[src/rtl/vga_timing_generator.sv]
// VGA raster timing: pixel-rate divider, horizontal/vertical position counters,
// and registered sync/blank/frame-start decode aligned with the presented counters.
module vga_timing_generator #(
  parameter int CLK_DIV  = 2,
  parameter int H_ACTIVE = 640,
  parameter int H_FP     = 16,
  parameter int H_SYNC   = 96,
  parameter int H_BP     = 48,
  parameter int V_ACTIVE = 480,
  parameter int V_FP     = 10,
  parameter int V_SYNC   = 2,
  parameter int V_BP     = 33
) (
  input  logic       clk,
  input  logic       rst,
  output logic [9:0] hs,
  output logic [9:0] vs,
  output logic       pixel_tick,
  output logic       vga_clk,
  output logic       hsync_n,
  output logic       vsync_n,
  output logic       blank_n,
  output logic       frame_start
);

  localparam int H_TOTAL = H_ACTIVE + H_FP + H_SYNC + H_BP;
  localparam int V_TOTAL = V_ACTIVE + V_FP + V_SYNC + V_BP;
  localparam int DW      = (CLK_DIV > 1) ? $clog2(CLK_DIV) : 1;

  localparam logic [DW-1:0] DIV_LAST = DW'(CLK_DIV - 1);
  localparam logic [9:0] H_LAST   = 10'(H_TOTAL - 1);
  localparam logic [9:0] V_LAST   = 10'(V_TOTAL - 1);
  localparam logic [9:0] H_ACT    = 10'(H_ACTIVE);
  localparam logic [9:0] V_ACT    = 10'(V_ACTIVE);
  localparam logic [9:0] HS_START = 10'(H_ACTIVE + H_FP);
  localparam logic [9:0] HS_END   = 10'(H_ACTIVE + H_FP + H_SYNC);
  localparam logic [9:0] VS_START = 10'(V_ACTIVE + V_FP);
  localparam logic [9:0] VS_END   = 10'(V_ACTIVE + V_FP + V_SYNC);

  if (H_TOTAL > 1024 || V_TOTAL > 1024) begin : g_bad_total
    $error("vga_timing_generator: H_TOTAL/V_TOTAL must not exceed 1024");
  end
  if (CLK_DIV < 1 || (CLK_DIV > 1 && (CLK_DIV % 2) != 0)) begin : g_bad_div
    $error("vga_timing_generator: CLK_DIV must be 1 or an even number >= 2");
  end

  logic [DW-1:0] div;
  logic [DW-1:0] div_nx;
  logic [9:0]    hs_nx;
  logic [9:0]    vs_nx;
  logic          tick;

  always_comb begin
    tick   = (div == DIV_LAST);
    div_nx = tick ? '0 : div + 1'b1;
    hs_nx  = hs;
    vs_nx  = vs;
    if (tick) begin
      if (hs == H_LAST) begin
        hs_nx = '0;
        vs_nx = (vs == V_LAST) ? '0 : vs + 10'd1;
      end else begin
        hs_nx = hs + 10'd1;
      end
    end
  end

  assign pixel_tick = tick;

  // Decode from next-state counters so the registered flags line up with hs/vs.
  always_ff @(posedge clk or posedge rst) begin
    if (rst) begin
      div         <= '0;
      hs          <= '0;
      vs          <= '0;
      hsync_n     <= 1'b1;
      vsync_n     <= 1'b1;
      blank_n     <= 1'b1;
      frame_start <= 1'b0;
    end else begin
      div         <= div_nx;
      hs          <= hs_nx;
      vs          <= vs_nx;
      hsync_n     <= !(hs_nx >= HS_START && hs_nx < HS_END);
      vsync_n     <= !(vs_nx >= VS_START && vs_nx < VS_END);
      blank_n     <= (hs_nx < H_ACT) && (vs_nx < V_ACT);
      frame_start <= tick && (hs == H_LAST) && (vs == V_LAST);
    end
  end

  if (CLK_DIV > 1) begin : g_vclk
    localparam logic [DW-1:0] DIV_HALF = DW'(CLK_DIV / 2);
    always_ff @(posedge clk or posedge rst) begin
      if (rst) vga_clk <= 1'b0;
      else     vga_clk <= (div_nx >= DIV_HALF);
    end
  end else begin : g_no_vclk
    // At one clock per pixel the DAC is clocked from clk directly.
    assign vga_clk = 1'b0;
  end

endmodule

[config.mk]
export PLATFORM = asap7
export DESIGN_NAME = vga_timing_generator
export DESIGN_NICKNAME = d
export VERILOG_FILES = /design/src/rtl/vga_timing_generator.sv
export SDC_FILE = /design/constraint.sdc
export NUM_CORES = 1
export LEC_CHECK = 0
export BUFFER_PORTS_ARGS = -buffer_cell BUFx2_ASAP7_75t_R
export CORE_MARGIN = 1.5
export CORE_UTILIZATION = 38
export CORNER = BC
export CTS_BUF_LIST = BUFx8_ASAP7_75t_R
export DETAILED_ROUTE_END_ITERATION = 10
export GPL_TIMING_DRIVEN = 0
export PLACE_DENSITY = 0.67
export SYNTH_ARGS = -nofsm -noshare
export SYNTH_HDL_FRONTEND = slang
export SYNTH_SLANG_ARGS = --single-unit
[constraint.sdc]
# times in ps, capacitances in fF
create_clock -name clk -period 276 [get_ports clk]
set_clock_uncertainty 15 [all_clocks]
set_input_delay 27.6 -clock clk [delete_from_list [all_inputs] [get_ports clk]]
set_output_delay 27.6 -clock clk [all_outputs]
set_load 10 [all_outputs]
[asap7_excerpts/config.mk]
# Excerpt of asap7/config.mk
# A value set with ?= is a default, which the design's own settings replace.
export DONT_USE_CELLS          = *x1p*_ASAP7* *xp*_ASAP7*
export DONT_USE_CELLS          += SDF* ICG*
export PLACE_DENSITY ?= 0.60
export MIN_ROUTING_LAYER       ?= M2
export MIN_CLK_ROUTING_LAYER   ?= M4
export MAX_ROUTING_LAYER       ?= M7
[asap7_excerpts/tech.lef]
# Excerpt of asap7/lef/asap7_tech_1x_201209.lef
LAYER M1
  TYPE ROUTING ;
  DIRECTION VERTICAL ;
  PITCH 0.036 ;
  WIDTH 0.018 ;
END M1
LAYER M2
  TYPE ROUTING ;
  DIRECTION HORIZONTAL ;
  WIDTH 0.018 ;
  PITCH 0.045 0.036 ;
END M2
LAYER M3
  TYPE ROUTING ;
  DIRECTION VERTICAL ;
  PITCH 0.036 ;
  WIDTH 0.018 ;
END M3
LAYER M4
  TYPE ROUTING ;
  DIRECTION HORIZONTAL ;
  PITCH 0.048 ;
  WIDTH 0.024 ;
END M4
LAYER M5
  TYPE ROUTING ;
  DIRECTION VERTICAL ;
  PITCH 0.048 ;
  WIDTH 0.024 ;
END M5
LAYER M6
  TYPE ROUTING ;
  DIRECTION HORIZONTAL ;
  PITCH 0.064 ;
  WIDTH 0.032 ;
END M6
LAYER M7
  TYPE ROUTING ;
  DIRECTION VERTICAL ;
  PITCH 0.064 ;
  WIDTH 0.032 ;
  TYPE ROUTING ;
  DIRECTION VERTICAL ;
END M7
# Excerpt of asap7/lef/asap7sc7p5t_28_R_1x_220121a.lef
SITE asap7sc7p5t
  CLASS CORE ;
  SIZE 0.054 BY 0.270 ;
END asap7sc7p5t
[asap7_excerpts/setRC.tcl]
# Excerpt of asap7/setRC.tcl
# kohm/um and fF/um, for estimates until the routed wires are extracted.
set_layer_rc -layer M2 -resistance 4.62311E-02 -capacitance 1.84542E-01
set_layer_rc -layer M3 -resistance 3.63251E-02 -capacitance 1.53955E-01
set_layer_rc -layer M4 -resistance 2.03083E-02 -capacitance 1.89434E-01
set_layer_rc -layer M5 -resistance 1.93005E-02 -capacitance 1.71593E-01
set_layer_rc -layer M6 -resistance 1.18619E-02 -capacitance 1.76146E-01
set_layer_rc -layer M7 -resistance 1.25311E-02 -capacitance 1.47030E-01
set_wire_rc -signal -resistance 3.23151E-02 -capacitance 1.73323E-01
set_wire_rc -clock -resistance 5.13971E-02 -capacitance 1.44549E-01
[asap7_excerpts/cells.lib]
/* Parts of the Liberty data used for synthesis and timing (excerpt, values as in the source). It
   holds, for a selection of cell families, the type with the most total area after synthesis of run
   1. It also covers part of the worst setup path after layout of run 1. Some of that path's arcs
   have their delay table, in full. Units and nominal conditions, the same in each file, are given
   once. Everything else is left out. */
/* asap7/lib/NLDM/asap7sc7p5t_INVBUF_RVT_FF_nldm_220122.lib.gz */
library (asap7sc7p5t_INVBUF_RVT_FF_nldm_211120) {
  delay_model : table_lookup;
  capacitive_load_unit (1,ff);
  leakage_power_unit : "1pW";
  time_unit : "1ps";
  voltage_unit : "1V";
  nom_temperature : 0;
  nom_voltage : 0.77;
  operating_conditions (PVT_0P77V_0C) {
    process : 1;
    temperature : 0;
    voltage : 0.77;
  }
  lu_table_template (delay_template_7x7_x1) {
    variable_1 : input_net_transition;
    variable_2 : total_output_net_capacitance;
  }
  cell (BUFx6f_ASAP7_75t_R) {
    area : 0.1458;
    pin (Y) {
      direction : output;
      function : "A";
      max_capacitance : 184.32;
      timing () {
        related_pin : "A";
        timing_sense : positive_unate;
        timing_type : combinational;
        cell_fall (delay_template_7x7_x1) {
          index_1 ("5, 10, 20, 40, 80, 160, 320");
          index_2 ("2.88, 5.76, 11.52, 23.04, 46.08, 92.16, 184.32");
          values ( \
            "11.6621, 13.293, 16.0337, 20.8956, 30.1405, 48.369, 84.7359", \
            "13.3651, 14.9841, 17.745, 22.5971, 31.841, 50.0699, 86.4332", \
            "16.4406, 18.0847, 20.795, 25.6444, 34.9128, 53.1437, 89.5148", \
            "20.8547, 22.59, 25.426, 30.38, 39.6808, 57.9089, 94.2168", \
            "27.0463, 28.9333, 31.9833, 37.1106, 46.4456, 64.7215, 101.006", \
            "35.7222, 37.8226, 41.1084, 46.4533, 55.8543, 74.0139, 110.301", \
            "48.2373, 50.5824, 54.2681, 60.1279, 69.7688, 87.9994, 124.265" \
          );
        }
      }
    }
    pin (A) {
      direction : input;
      capacitance : 1.33316;
      rise_capacitance : 1.33316;
      fall_capacitance : 1.32962;
    }
  }
  cell (INVx1_ASAP7_75t_R) {
    area : 0.04374;
    leakage_power () {
      value : 32.6162;
    }
    pin (Y) {
      direction : output;
      function : "!A";
      max_capacitance : 46.08;
    }
    pin (A) {
      direction : input;
      capacitance : 0.683716;
      rise_capacitance : 0.683678;
      fall_capacitance : 0.683716;
    }
  }
}
/* asap7/lib/NLDM/asap7sc7p5t_SIMPLE_RVT_FF_nldm_211120.lib.gz */
library (asap7sc7p5t_SIMPLE_RVT_FF_nldm_250407) {
  lu_table_template (delay_template_7x7) {
    variable_1 : input_net_transition;
    variable_2 : total_output_net_capacitance;
  }
  cell (OR4x1_ASAP7_75t_R) {
    area : 0.10206;
    cell_leakage_power : 68.2901;
    leakage_power () {
      value : 68.2901;
    }
    pin (Y) {
      direction : output;
      function : "(A) + (B) + (C) + (D)";
      max_capacitance : 46.08;
    }
    pin (A) {
      direction : input;
      capacitance : 0.65693;
      rise_capacitance : 0.65693;
      fall_capacitance : 0.65538;
    }
    pin (B) {
      direction : input;
      capacitance : 0.613645;
      rise_capacitance : 0.602144;
      fall_capacitance : 0.613645;
    }
    pin (C) {
      direction : input;
      capacitance : 0.612334;
      rise_capacitance : 0.599666;
      fall_capacitance : 0.612334;
    }
    pin (D) {
      direction : input;
      capacitance : 0.630443;
      rise_capacitance : 0.61667;
      fall_capacitance : 0.630443;
    }
  }
  cell (XNOR2x2_ASAP7_75t_R) {
    area : 0.16038;
    cell_leakage_power : 154.365;
    leakage_power () {
      value : 154.365;
    }
    pin (Y) {
      direction : output;
      function : "(A * B) + (!A * !B)";
      max_capacitance : 92.16;
      timing () {
        related_pin : "B";
        timing_sense : non_unate;
        timing_type : combinational;
        cell_rise (delay_template_7x7) {
          index_1 ("5, 10, 20, 40, 80, 160, 320");
          index_2 ("1.44, 2.88, 5.76, 11.52, 23.04, 46.08, 92.16");
          values ( \
            "20.2804, 22.5535, 26.6155, 34.3538, 49.5949, 79.9903, 140.713", \
            "21.748, 24.0141, 28.081, 35.8203, 51.0566, 81.4498, 142.173", \
            "24.3823, 26.647, 30.717, 38.4573, 53.7024, 84.1071, 144.818", \
            "27.984, 30.251, 34.3231, 42.0639, 57.2969, 87.6904, 148.423", \
            "33.1852, 35.4639, 39.5367, 47.2814, 62.5536, 92.9038, 153.617", \
            "40.6356, 42.9341, 47.0218, 54.7773, 70.0252, 100.459, 161.107", \
            "51.6216, 53.9281, 58.0407, 65.8239, 81.1063, 111.496, 172.279" \
          );
        }
      }
    }
    pin (A) {
      direction : input;
      capacitance : 1.08224;
      rise_capacitance : 1.07583;
      fall_capacitance : 1.08224;
    }
    pin (B) {
      direction : input;
      capacitance : 1.01434;
      rise_capacitance : 1.01434;
      fall_capacitance : 0.918217;
    }
  }
}
/* asap7/lib/NLDM/asap7sc7p5t_SEQ_RVT_FF_nldm_220123.lib */
library (asap7sc7p5t_SEQ_RVT_FF_nldm_220123) {
  lu_table_template (delay_template_7x7) {
    variable_1 : input_net_transition;
    variable_2 : total_output_net_capacitance;
  }
  cell (DFFASRHQNx1_ASAP7_75t_R) {
    area : 0.37908;
    leakage_power () {
      value : 190.671;
    }
    pin (QN) {
      direction : output;
      function : "IQN";
      max_capacitance : 46.08;
      timing () {
        related_pin : "CLK";
        timing_sense : non_unate;
        timing_type : rising_edge;
        cell_fall (delay_template_7x7) {
          index_1 ("5, 10, 20, 40, 80, 160, 320");
          index_2 ("0.72, 1.44, 2.88, 5.76, 11.52, 23.04, 46.08");
          values ( \
            "36.5224, 40.4407, 46.7566, 56.3899, 71.9257, 99.6584, 153.253", \
            "38.0546, 41.9779, 48.2945, 57.9249, 73.4601, 101.169, 154.744", \
            "40.8568, 44.7739, 51.0991, 60.73, 76.2625, 103.966, 157.508", \
            "45.0069, 48.9207, 55.2367, 64.8754, 80.4174, 108.155, 161.747", \
            "50.5199, 54.4289, 60.7485, 70.3828, 85.9414, 113.695, 167.257", \
            "57.7569, 61.6462, 67.9493, 77.5765, 93.1119, 120.851, 174.49", \
            "66.8251, 70.6945, 76.9778, 86.5942, 102.135, 129.85, 183.41" \
          );
        }
      }
    }
    pin (CLK) {
      direction : input;
      capacitance : 0.503152;
      rise_capacitance : 0.503152;
      fall_capacitance : 0.502958;
    }
    pin (D) {
      direction : input;
      capacitance : 0.623429;
      rise_capacitance : 0.623429;
      fall_capacitance : 0.620511;
    }
    pin (RESETN) {
      direction : input;
      capacitance : 0.802909;
      rise_capacitance : 0.802909;
      fall_capacitance : 0.800303;
    }
    pin (SETN) {
      direction : input;
      capacitance : 1.16446;
      rise_capacitance : 1.16211;
      fall_capacitance : 1.16446;
    }
    ff (IQN,IQNN) {
      clear : "!SETN";
      clocked_on : "CLK";
      next_state : "!D";
      preset : "!RESETN";
    }
  }
}
Word level (Yosys, flattened, before mapping). Cells that the tools add are included.

Register bits after elaboration: 26. Input bits: 2. Output and inout bits: 26. Logic and storage cells: 33.

$add $sub $neg: 3. $lt $le $gt $ge: 7. Equal/unequal tests: 2. Mux-type cells: 6. Reduce and logical (&&, ||, !) cells: 7.

Operators with widths (number): 10-bit 2-to-1 mux (5); 10-bit by 1-bit adder with 10-bit output, second input constant (2); 10-bit == test, second input constant (2); 10-bit < comparator, second input constant (2); 10-bit by 9-bit < comparator with 1-bit output, second input constant (2); 10-bit greater-or-equal comparator, second input constant (1); 10-bit by 9-bit greater-or-equal comparator with 1-bit output, second input constant (1); 1-bit logical AND (5); 1-bit logical NOT (2); 1-bit adder, second input constant (1); 1-bit greater-or-equal comparator, second input constant (1); 1-bit 2-to-1 mux (1).

Depth between registers and ports, before layout. Gate-level depths: netlist of run 1.

Word-level depth: 7. Gate-level depth with buffers: 7. Depth with buffers taken out: 5.

Worst setup path after synthesis of run 1. No wires, ideal clock.

Path type: flip-flop to flip-flop. From: reg div (netlist: pixel_tick). To: reg blank_n. Library setup time: 14.8 ps. Arrival: 211.3 ps. Data required time: 246.2 ps. Slack: 34.9 ps. Cell stages (with the launch flop): 8. Path buffers: 2. Clock period less this slack: 241.1 ps. Cells stage by stage: DFFASRHQNx1 > OR5x1 > BUFx3 > OR4x1 > BUFx6f > OR4x1 > XNOR2x2 > OA211x2.

Cells in the longest elaborated chain, start to end: 3. Elaborated cells between the ends (all ways): 5. Those cells by class: order compare: 2; mux: 2; reduce/logical: 1.

Ends and longest elaborated chain: start, declared (RTL line 47) `logic [DW-1:0] div;`; start signal, assigned (RTL line 81) `div <= div_nx;`; 10-bit 2-to-1 mux (RTL line 58) `if (tick) begin`; 10-bit < comparator or 10-bit by 9-bit < comparator with 1-bit output (tied branches) (RTL line 86) `blank_n <= (hs_nx < H_ACT) && (vs_nx < V_ACT);`; 1-bit logical AND * (RTL line 86); end signal, assigned (RTL line 86); end, declared (RTL line 22) `output logic blank_n,`.

Every way passes the cells marked *; elsewhere a longest branch is shown, timed or not.

Final worst setup path of run 1. Same ends and word-level chain as after synthesis.

Use of the excerpt's cells after synthesis of run 1.
Cells by type: DFFASRHQNx1 (number 25, area of all instances 9.477 um2); XNOR2x2 (number 9, area of all instances 1.443 um2); INVx1 (number 27, area of all instances 1.181 um2); OR4x1 (number 9, area of all instances 0.919 um2); BUFx6f (number 1, area of all instances 0.146 um2); other types (20) (number 62, area of all instances 6.167 um2); total (number 133, area of all instances 19.333 um2).

Slew, load and delay along the final worst setup path of run 1. With extracted wires. A load is pins plus wire; the timer also models wire resistance, so a delay can differ from the table's value at that load.

Path type: flip-flop to flip-flop. Clock arrival at the launching flip-flop: 35.5 ps.

Arc by arc: DFFASRHQNx1 (pins CLK -> QN, transitions rise -> fall, wire delay to the input 0.0 ps, slew at the input 14.2 ps, fanout 5, output load 4.03 fF, arc delay 53.1 ps, arrival at the output 88.6 ps); OR5x1 (pins C -> Y, transitions fall -> fall, wire delay to the input 0.5 ps, slew at the input 34.0 ps, fanout 1, output load 0.72 fF, arc delay 34.8 ps, arrival at the output 123.9 ps); BUFx3 (pins A -> Y, transitions fall -> fall, wire delay to the input 0.0 ps, slew at the input 11.4 ps, fanout 8, output load 6.83 fF, arc delay 19.1 ps, arrival at the output 143.1 ps); OR4x1 (pins B -> Y, transitions fall -> fall, wire delay to the input 0.5 ps, slew at the input 15.3 ps, fanout 1, output load 1.63 fF, arc delay 29.2 ps, arrival at the output 172.9 ps); BUFx6f (pins A -> Y, transitions fall -> fall, wire delay to the input 0.2 ps, slew at the input 15.0 ps, fanout 10, output load 9.04 fF, arc delay 17.5 ps, arrival at the output 190.5 ps); OR4x1 (pins B -> Y, transitions fall -> fall, wire delay to the input 1.5 ps, slew at the input 13.0 ps, fanout 1, output load 1.06 fF, arc delay 26.7 ps, arrival at the output 218.7 ps); XNOR2x2 (pins B -> Y, transitions fall -> rise, wire delay to the input 0.1 ps, slew at the input 12.2 ps, fanout 2, output load 1.88 fF, arc delay 23.0 ps, arrival at the output 241.7 ps); OA211x2 (pins A2 -> Y, transitions rise -> rise, wire delay to the input 0.1 ps, slew at the input 10.4 ps, fanout 1, output load 0.76 fF, arc delay 18.9 ps, arrival at the output 260.7 ps).

Arrival: 260.8 ps. Data required time: 283.1 ps. Slack: 22.3 ps.

==> flow_metrics.py, run 1 <==
metrics = {
    "status": {
        "status": "finished clean",
    },
    "sta": {
        "hold_viol_final": 0,
        "finalMaxSlewViolations": 0,
        "rsz0062_at_grt": "false",
        "relSlewSlack": 0.494,
        "worst_pin_slew_ps": 162,
        "fmaxAchievable_ghz": 3.94,
        "fin_hold_ws_ps": 16.0,
        "worst_slack_ps": 22.3,
        "setup_viol": 0,
        "period_share": 0.919,
        "setup_tns_ps": 0,
        "min_period_ps": 254,
    },
    "global_routing": {
        "grt_pass1_wl_um": 558,
        "grt_usage": 0.0426,
        "grt_max_degree": 26,
        "grt_overflow": 0,
        "grt_pass1_vias": 1224,
    },
    "clock_tree": {
        "htree_levels": 1,
        "cts.sinks": 25,
        "cts_tree": "done",
        "clock_latency_ps": 36,
        "root_buffer": "BUFx8",
        "clk_pin_slew_ps": 14,
        "cts_setup_buffers": 0,
        "cts_hold_buf": 0,
        "ctsResizeCount": 0,
        "clk_path_buf_depth": 2,
        "cts_made_buffers": 3,
    },
    "die": {
        "ioPinCount": 28,
        "die_height_um": 10.1,
        "core_um2": 47.7,
        "die_w_um": 10.1,
        "rows": 25,
        "initial_core_util": 0.405,
        "die_area_um2": 103,
    },
    "place": {
        "place_ws_ps": 25.8,
        "gp_congestion": 0.498,
        "port_buffers": 27,
        "dp_hpwl_um": 264,
    },
    "routing": {
        "drc_errors": 0,
        "finalWirelength_um": 338,
        "drt_iter0_drc": 28,
        "ant_nets": 0,
        "wl_m4_um": 31,
        "vias": 1320,
        "routed-wl-m3_um": 172,
        "wl_per_cell_um": 1.42,
        "viasPerCell": 5.55,
        "dr.pass1.iters": 4,
        "wl_m2_um": 124,
    },
    "final_layout": {
        "fill_cells": 271,
        "antennaDiodeCount": 0,
        "fin_nets": 191,
        "final_core_utilization": 0.511,
        "layout-drive-gt1-share": 0.324,
        "syn_to_final_growth_pct": 26.2,
        "final_common_cell": "BUFx2",
        "layout_common_cells": "BUFx2 (31), INVx1 (27), DFFASRHQNx1 (25), TIEHIx1 (25)",
    },
    "yosys": {
        "synthesis.area_um2": 19.3,
        "avgSynthCellArea_um2": 0.145,
        "yosysSeqAreaShare": 0.490,
        "synth_area_leader_cell": "DFFASRHQNx1",
        "ys_ff_latch": 25,
        "yosysTopAreaCellShare": 0.490,
        "netlist_instances": 133,
        "yosys-top-cells-area": "DFFASRHQNx1 (49%), XNOR2x2 (7.5%), INVx1 (6.1%)",
        "synth_cell_types": 25,
        "yosysWarnings": 1,
    },
    "worst_setup_path": {
        "cp.arrival_ps": 261,
        "path_cells": "OR5x1 -> BUFx3 -> OR4x1 -> BUFx6f -> OR4x1 -> XNOR2x2 -> OA211x2",
        "cp_slowest_stage_delay_ps": 53,
        "critical-path-slowest-cell": "DFFASRHQNx1",
        "cp_max_fo": 10,
        "criticalPathCategory": "flip-flop to flip-flop",
        "end_kind": "flip-flop",
        "cp_num_buf_inv": 2,
        "crit_family": "simple AND/OR/NAND/NOR gates",
        "critPathMostFrequentCell": "OR4x1",
        "start_kind": "flip-flop",
        "critPathRequiredTime_ps": 283,
    },
    "pwr": {
        "switching_share": 0.270,
        "clockPowerShare": 0.511,
        "p_per_area_mw_per_mm2": 7600,
        "power_frac_comb": 0.034,
        "p_switching_uw": 50.0,
        "power.internal_uw": 135,
        "seqPwrFrac": 0.455,
        "p_leak_uw": 0.0129,
        "ir_drop_mv": 2.73,
    },
    "flow_run": {
        "max_cap_violations": 0,
    },
    "min_path": {
        "hp-class": "primary input to async pin",
    },
}
state kept, by name (all words and copies together) (netlist names):
signal	flops
blank_n	1
frame_start	1
hs	10
hsync_n	1
pixel_tick	1
vs	10
vsync_n	1
final timing paths:
check / cells after the start / slack, ps / from / end
hold / removal: 2 / 16 / rst / pixel_tick$_DFF_PP0_
setup / recovery: 7 / 22 / pixel_tick$_DFF_PP0_ / blank_n$_DFF_PP1_
setup reg to reg: 7 / 22 / pixel_tick$_DFF_PP0_ / blank_n$_DFF_PP1_
min in group clk: 0 / 25 / pixel_tick$_DFF_PP0_ / pixel_tick$_DFF_PP0_
max in group asynchronous: 2 / 170 / rst / vsync_n$_DFF_PP1_
hold reg to reg: 0 / 25 / pixel_tick$_DFF_PP0_ / pixel_tick$_DFF_PP0_
synth_stat cells (all sizes together):
library cell,instances
OA211,2
BUF,6
OA21,4
XNOR2,10
OR3,7
AND4,6
OR4,9
NAND3,1
NOR3,2
XOR2,1
DFFASRHQN,25
NOR2,8
NAND2,1
OR5,3
AO21,5
AND3,1
INV,27
AOI21,3
AND2,3
TIEHI,1
OR2,5
OAI21,3
kinds of logic after synthesis:
kind of cell | after synthesis | synth area share
AOI/OAI and AO/OA | 17 | 0.0920
other | 1 | 0.00226
xor gates and xnor gates | 11 | 0.0920
buffers and inverters | 33 | 0.0882
and+or+nand+nor | 46 | 0.235
DFF | 25 | 0.490
metrics by stage:
step	instance area, um2	std cells	total power (uW)
detailed placement	23.8	234	92.8
CTS	24.4	238	187
global route	24.4	238	191
finish	24.4	238	185
floorplan	20.4	157	91.9
global placement	23.8	234	92.7
power groups by stage:
| stage | registers, uW | clock network [uW] | logic [uW] |
|---|---|---|---|
| 3_3_place_gp | 86.6 | 0 | 6.10 |
| 6_report | 84.4 | 94.7 | 6.25 |
| 3_5_place_dp | 86.6 | 0 | 6.16 |
| 4_1_cts | 84.5 | 96.1 | 6.16 |
| 2_1_floorplan | 86.6 | 0 | 5.34 |
| 5_1_grt | 84.4 | 99.5 | 6.84 |
cell type report:
type | instances | area (um2) | share of cell area
inverters | 27 | 1.18 | 0.0484
clock buffers | 3 | 0.525 | 0.0215
well taps | 50 | 1.46 | 0.0598
multi-input cells | 74 | 8.11 | 0.332
flip-flops and latches | 25 | 9.48 | 0.389
plain buffers | 6 | 0.525 | 0.0215
clock inverters | 1 | 0.0583 | 0.00239
repair buffers | 27 | 1.97 | 0.0807
tie cells | 25 | 1.09 | 0.0448
layer usage:
metal	track usage	part of all wire
M7	0	0
M6	0	0
M5	0.0142	0.030
M4	0.0226	0.092
M3	0.0835	0.51
M2	0.0876	0.37
(Power assumes the default switching activity.)
==> run 2, diff against run 1 <==
--- a/config.mk
+++ b/config.mk
@@ -5,7 +5,7 @@
 export SDC_FILE = /design/constraint.sdc
 export NUM_CORES = 1
 export LEC_CHECK = 0
-export BUFFER_PORTS_ARGS = -buffer_cell BUFx2_ASAP7_75t_R
+export BUFFER_PORTS_ARGS = -buffer_cell BUFx3_ASAP7_75t_R
 export CORE_MARGIN = 1.5
 export CORE_UTILIZATION = 38
 export CORNER = BC
==> run 2 against run 1 <==
Net effect:
- global-route usage increased by 0.085 points
- first-iteration DRC count fell by 39%
- combinational power increased by 0.6%
- maximum frequency about the same
- register-to-register slack about the same
- non-clock buffer count did not move
- sequential power hardly changed
- routed wire length grew 1.8%
- power is 0.75% lower
- via count decreased by 1.1%
- count of clock-buffer cells in the layout did not move
- critical path type unchanged
- largest cell class unchanged
==> flow_metrics.py, run 2 (same netlist as run 1, synthesis figures left out) <==
metrics = {
    "status": {
        "status": "finished clean",
    },
    "clock_tree": {
        "root_buffer": "BUFx8",
        "cts_hold_buf": 0,
        "clk_pin_slew_ps": 13,
        "cts_tree": "done",
        "htree_levels": 1,
        "cts_made_buffers": 3,
        "cts_setup_buffers": 0,
        "clk_path_buf_depth": 2,
        "clock_latency_ps": 35,
        "ctsResizeCount": 0,
        "cts.sinks": 25,
    },
    "pwr": {
        "p_per_area_mw_per_mm2": 7430,
        "switching_share": 0.265,
        "p_leak_uw": 0.0139,
        "power.internal_uw": 135,
        "p_switching_uw": 48.7,
        "seqPwrFrac": 0.459,
        "power_frac_comb": 0.034,
        "clockPowerShare": 0.507,
        "p_total_uw": 184,
        "ir_drop_mv": 2.66,
    },
    "die": {
        "die_w_um": 10.1,
        "core_um2": 47.7,
        "die_height_um": 10.1,
        "ioPinCount": 28,
        "initial_core_util": 0.405,
        "die_area_um2": 103,
        "rows": 25,
    },
    "global_routing": {
        "grt_pass1_wl_um": 579,
        "grt_overflow": 0,
        "grt_pass1_vias": 1230,
        "grt_usage": 0.0434,
        "grt_max_degree": 26,
    },
    "sta": {
        "relSlewSlack": 0.507,
        "finalMaxSlewViolations": 0,
        "hold_viol_final": 0,
        "min_period_ps": 254,
        "fmaxAchievable_ghz": 3.94,
        "setup_viol": 0,
        "setup_tns_ps": 0,
        "rsz0062_at_grt": "false",
        "period_share": 0.919,
        "worst_pin_slew_ps": 158,
    },
    "worst_setup_path": {
        "critPathRequiredTime_ps": 282,
        "end_kind": "flip-flop",
        "cp.arrival_ps": 260,
        "start_kind": "flip-flop",
        "cp_max_fo": 10,
        "criticalPathCategory": "flip-flop to flip-flop",
    },
    "place": {
        "port_buffers": 27,
        "dp_hpwl_um": 266,
        "postPlaceCellArea_um2": 24.2,
        "gp_congestion": 0.494,
    },
    "final_layout": {
        "stdcell_area_um2": 24.8,
        "fin_nets": 191,
        "fill_cells": 261,
        "antennaDiodeCount": 0,
        "layout_common_cells": "INVx1 (28), BUFx3 (28), DFFASRHQNx1 (25), TIEHIx1 (25)",
        "syn_to_final_growth_pct": 28.1,
        "ff_latch_area_um2": 9.48,
        "layout-drive-gt1-share": 0.319,
        "multiInputGateArea_um2": 8.11,
        "largest_registers": "hs x10, vs x10",
    },
    "routing": {
        "dr.pass1.iters": 3,
        "finalWirelength_um": 344,
        "drt_iter0_drc": 17,
        "wl_per_cell_um": 1.45,
        "vias": 1305,
        "drc_errors": 0,
        "viasPerCell": 5.48,
        "ant_nets": 0,
    },
    "flow_run": {
        "max_cap_violations": 0,
    },
    "min_path": {
        "hp-class": "primary input to async pin",
    },
}
==> run 2: cell count changes in the layout (fill, tap and decap cells not counted) <==
cell   before  now
INVx2       1    0
INVx1      27   28
BUFx3       1   28
BUFx2      31    4
==> run 2: power by group through the flow <==
stage	logic (uW)	registers [uW]	clock network, uW
floorplan	5.34	86.6	0
global placement	6.22	86.6	0
detailed placement	6.25	86.6	0
CTS	6.25	84.5	94.9
global route	6.96	84.4	99.1
finish	6.29	84.5	93.2
==> run 2: worst max-delay path: stages (launching register included) <==
cell and delay [ps]:
DFFASRHQNx1 53, OR5x1 35, BUFx3 19, OR4x1 29, BUFx6f 17, OR4x1 27, XNOR2x2 23, OA211x2 19
==> run 2: routing by layer <==
metal	routed length, um	vias up	track usage
M7	0	-	0
M6	0	0	0
M5	11	0	0.0121
M4	29	16	0.0210
M3	169	50	0.0863
M2	133	723	0.0919
M1	-	516	-
==> run 2: path summary, 6_finish.rpt <==
| check | start | slack [ps] | depth (start not counted) | endpoint |
|---|---|---|---|---|
| max in group asynchronous | rst | 173 | 2 | vsync_n$_DFF_PP1_ |
| worst max-delay path | pixel_tick$_DFF_PP0_ | 22 | 7 | blank_n$_DFF_PP1_ |
| worst min register to register | pixel_tick$_DFF_PP0_ | 26 | 0 | pixel_tick$_DFF_PP0_ |
| worst min-delay path | rst | 15 | 2 | vs[6]$_DFF_PP0_ |
| min in group clk | pixel_tick$_DFF_PP0_ | 26 | 0 | pixel_tick$_DFF_PP0_ |
| worst max register to register | pixel_tick$_DFF_PP0_ | 22 | 7 | blank_n$_DFF_PP1_ |
==> run 2: cell type report <==
cell class	instances	share of cell area
repair buffers	27	0.0954
flip-flops and latches	25	0.383
multi-input cells	74	0.327
tie cells	25	0.0441
clock inverters	1	0.00177
inverters	27	0.0477
well taps	50	0.0589
clock buffers	3	0.0212
plain buffers	6	0.0212
==> run 2: metrics by stage <==
step | util | hold WS [ps] | instances | worst slack [ps]
6_report | 0.519 | 14.6 | 238 | 22.4
5_1_grt | 0.519 | 18.5 | 238 | 17.3
4_1_cts | 0.519 | 17.4 | 238 | 23.2
3_5_place_dp | 0.507 | 28.4 | 234 | 25.5
3_3_place_gp | 0.507 | 28.0 | 234 | 27.1
2_1_floorplan | - | 25.0 | 157 | 34.9
==> run 3, diff against run 2 <==
--- a/config.mk
+++ b/config.mk
@@ -6,12 +6,13 @@
 export NUM_CORES = 1
 export LEC_CHECK = 0
 export BUFFER_PORTS_ARGS = -buffer_cell BUFx3_ASAP7_75t_R
-export CORE_MARGIN = 1.5
+export CORE_MARGIN = 1
 export CORE_UTILIZATION = 38
 export CORNER = BC
 export CTS_BUF_LIST = BUFx8_ASAP7_75t_R
 export DETAILED_ROUTE_END_ITERATION = 10
 export GPL_TIMING_DRIVEN = 0
+export MAX_ROUTING_LAYER = M5
 export PLACE_DENSITY = 0.67
 export SYNTH_ARGS = -nofsm -noshare
 export SYNTH_HDL_FRONTEND = slang
==> run 3 against run 2 <==
Net effect:
- first-iteration DRC count is 71% higher
- clock power is 1% higher
- design area is 0.29% higher
- die area is 19% lower
- critical endpoint unchanged
- critical path depth stayed put
- critical path type unchanged
==> flow_metrics.py, run 3 (same netlist as run 1, synthesis figures left out) <==
metrics = {
    "status": {
        "status": "finished clean",
    },
    "sta": {
        "relSlewSlack": 0.503,
        "min_period_ps": 252,
        "setup_tns_ps": 0,
        "worst_pin_slew_ps": 159,
        "hold_viol_final": 0,
        "worst_slack_ps": 24.1,
        "finalMaxSlewViolations": 0,
        "setup_viol": 0,
        "rsz0062_at_grt": "false",
        "fmaxAchievable_ghz": 3.97,
        "period_share": 0.913,
    },
    "die": {
        "die_area_um2": 83.4,
        "die_w_um": 9.13,
        "die_height_um": 9.13,
        "ioPinCount": 28,
        "rows": 26,
        "core_um2": 49.7,
        "initial_core_util": 0.389,
    },
    "worst_setup_path": {
        "cp.arrival_ps": 259,
        "path_cells": "OR5x1 -> BUFx3 -> OR4x1 -> BUFx6f -> OR4x1 -> XNOR2x2 -> OA211x2",
        "end_kind": "flip-flop",
        "criticalPathCategory": "flip-flop to flip-flop",
        "cp_slowest_stage_delay_ps": 53,
        "cp_num_buf_inv": 2,
        "critPathMostFrequentCell": "OR4x1",
        "cp_max_fo": 10,
        "critPathRequiredTime_ps": 283,
        "critical-path-slowest-cell": "DFFASRHQNx1",
        "crit_family": "simple AND/OR/NAND/NOR gates",
        "start_kind": "flip-flop",
    },
    "clock_tree": {
        "cts.sinks": 25,
        "cts_hold_buf": 0,
        "clock_latency_ps": 35,
        "htree_levels": 1,
        "root_buffer": "BUFx8",
        "cts_made_buffers": 3,
        "clk_path_buf_depth": 2,
        "clk_pin_slew_ps": 14,
        "ctsResizeCount": 0,
        "cts_setup_buffers": 0,
        "cts_tree": "done",
    },
    "place": {
        "gp_congestion": 0.544,
        "port_buffers": 27,
        "place_ws_ps": 27.0,
        "dp_hpwl_um": 252,
        "postPlaceCellArea_um2": 24.3,
    },
    "routing": {
        "finalWirelength_um": 330,
        "drt_iter0_drc": 29,
        "wl_m2_um": 123,
        "wl_per_cell_um": 1.38,
        "viasPerCell": 5.56,
        "vias": 1334,
        "ant_nets": 0,
        "drc_errors": 0,
        "wl_m4_um": 15,
        "routed-wl-m3_um": 177,
        "dr.pass1.iters": 3,
    },
    "pwr": {
        "p_per_area_mw_per_mm2": 7450,
        "p_leak_uw": 0.0140,
        "ir_drop_mv": 2.64,
        "p_total_uw": 185,
    },
    "global_routing": {
        "use_m3": 0.105,
        "grt_usage": 0.0644,
        "m2_usage": 0.102,
        "grt_max_degree": 26,
        "busiest_layer": "M3",
        "grt_pass1_wl_um": 546,
        "grt.m4_usage": 0.0101,
        "grt_overflow": 0,
        "grt_pass1_vias": 1246,
    },
    "final_layout": {
        "layout-drive-gt1-share": 0.324,
        "stdcell_area_um2": 24.8,
        "layout_common_cells": "BUFx3 (28), INVx1 (27), DFFASRHQNx1 (25), TIEHIx1 (25)",
        "largest_registers": "hs x10, vs x10",
        "syn_to_final_growth_pct": 28.5,
        "fin_nets": 191,
        "final_common_cell": "BUFx3",
        "final_core_utilization": 0.500,
        "antennaDiodeCount": 0,
    },
    "min_path": {
        "hp-class": "primary input to async pin",
    },
    "flow_run": {
        "max_cap_violations": 0,
    },
}
-- run 3: cell types whose count changed in the layout (fill, tap and decap cells not counted) --
| cell | before | now |
|---|---|---|
| INVx2 | 0 | 1 |
| INVx1 | 28 | 27 |
-- run 3: area by class of cell --
class / instances / area (um2)
clock inverter: 1 / 0.0583
tap: 52 / 1.52
buffer: 6 / 0.525
timing repair buffer: 27 / 2.36
inverter: 27 / 1.18
multi-input combinational: 74 / 8.11
tie: 25 / 1.09
sequential: 25 / 9.48
clock buffer: 3 / 0.525
fill: 260 / 24.8
-- run 3: path summary, 6_finish.rpt --
check / from / slack (ps) / to / cells after the start
setup / recovery: pixel_tick$_DFF_PP0_ / 24 / blank_n$_DFF_PP1_ / 7
hold / removal: rst / 16 / hs[1]$_DFF_PP0_ / 2
setup reg to reg: pixel_tick$_DFF_PP0_ / 24 / blank_n$_DFF_PP1_ / 7
hold reg to reg: pixel_tick$_DFF_PP0_ / 27 / pixel_tick$_DFF_PP0_ / 0
max in group asynchronous: rst / 172 / hsync_n$_DFF_PP1_ / 2
min in group clk: pixel_tick$_DFF_PP0_ / 27 / pixel_tick$_DFF_PP0_ / 0
-- run 3: worst register-to-register path, stage delays in order, from the launching register on --
cell and delay (ps):
DFFASRHQNx1 53, OR5x1 36, BUFx3 20, OR4x1 29, BUFx6f 17, OR4x1 27, XNOR2x2 23, OA211x2 19
-- run 3: metal layers --
layer	part of all wire	vias up
M2	0.37	731
M6	0	0
M5	0.039	0
M1	-	517
M3	0.54	66
M7	0	-
M4	0.045	20
-- run 3: per-stage QoR --
stage               instances  hold WS [ps]
detailed placement        236          28.4
global route              240          20.0
global placement          236          28.3
CTS                       240          17.4
finish                    240          15.8
floorplan                 157          25.0
-- run 3: power breakdown --
group          leakage, uW  internal (uW)  switching (uW)
Clock             0.000489           50.7            43.6
Sequential         0.00268           84.5               0
Combinational       0.0108          0.401            5.95
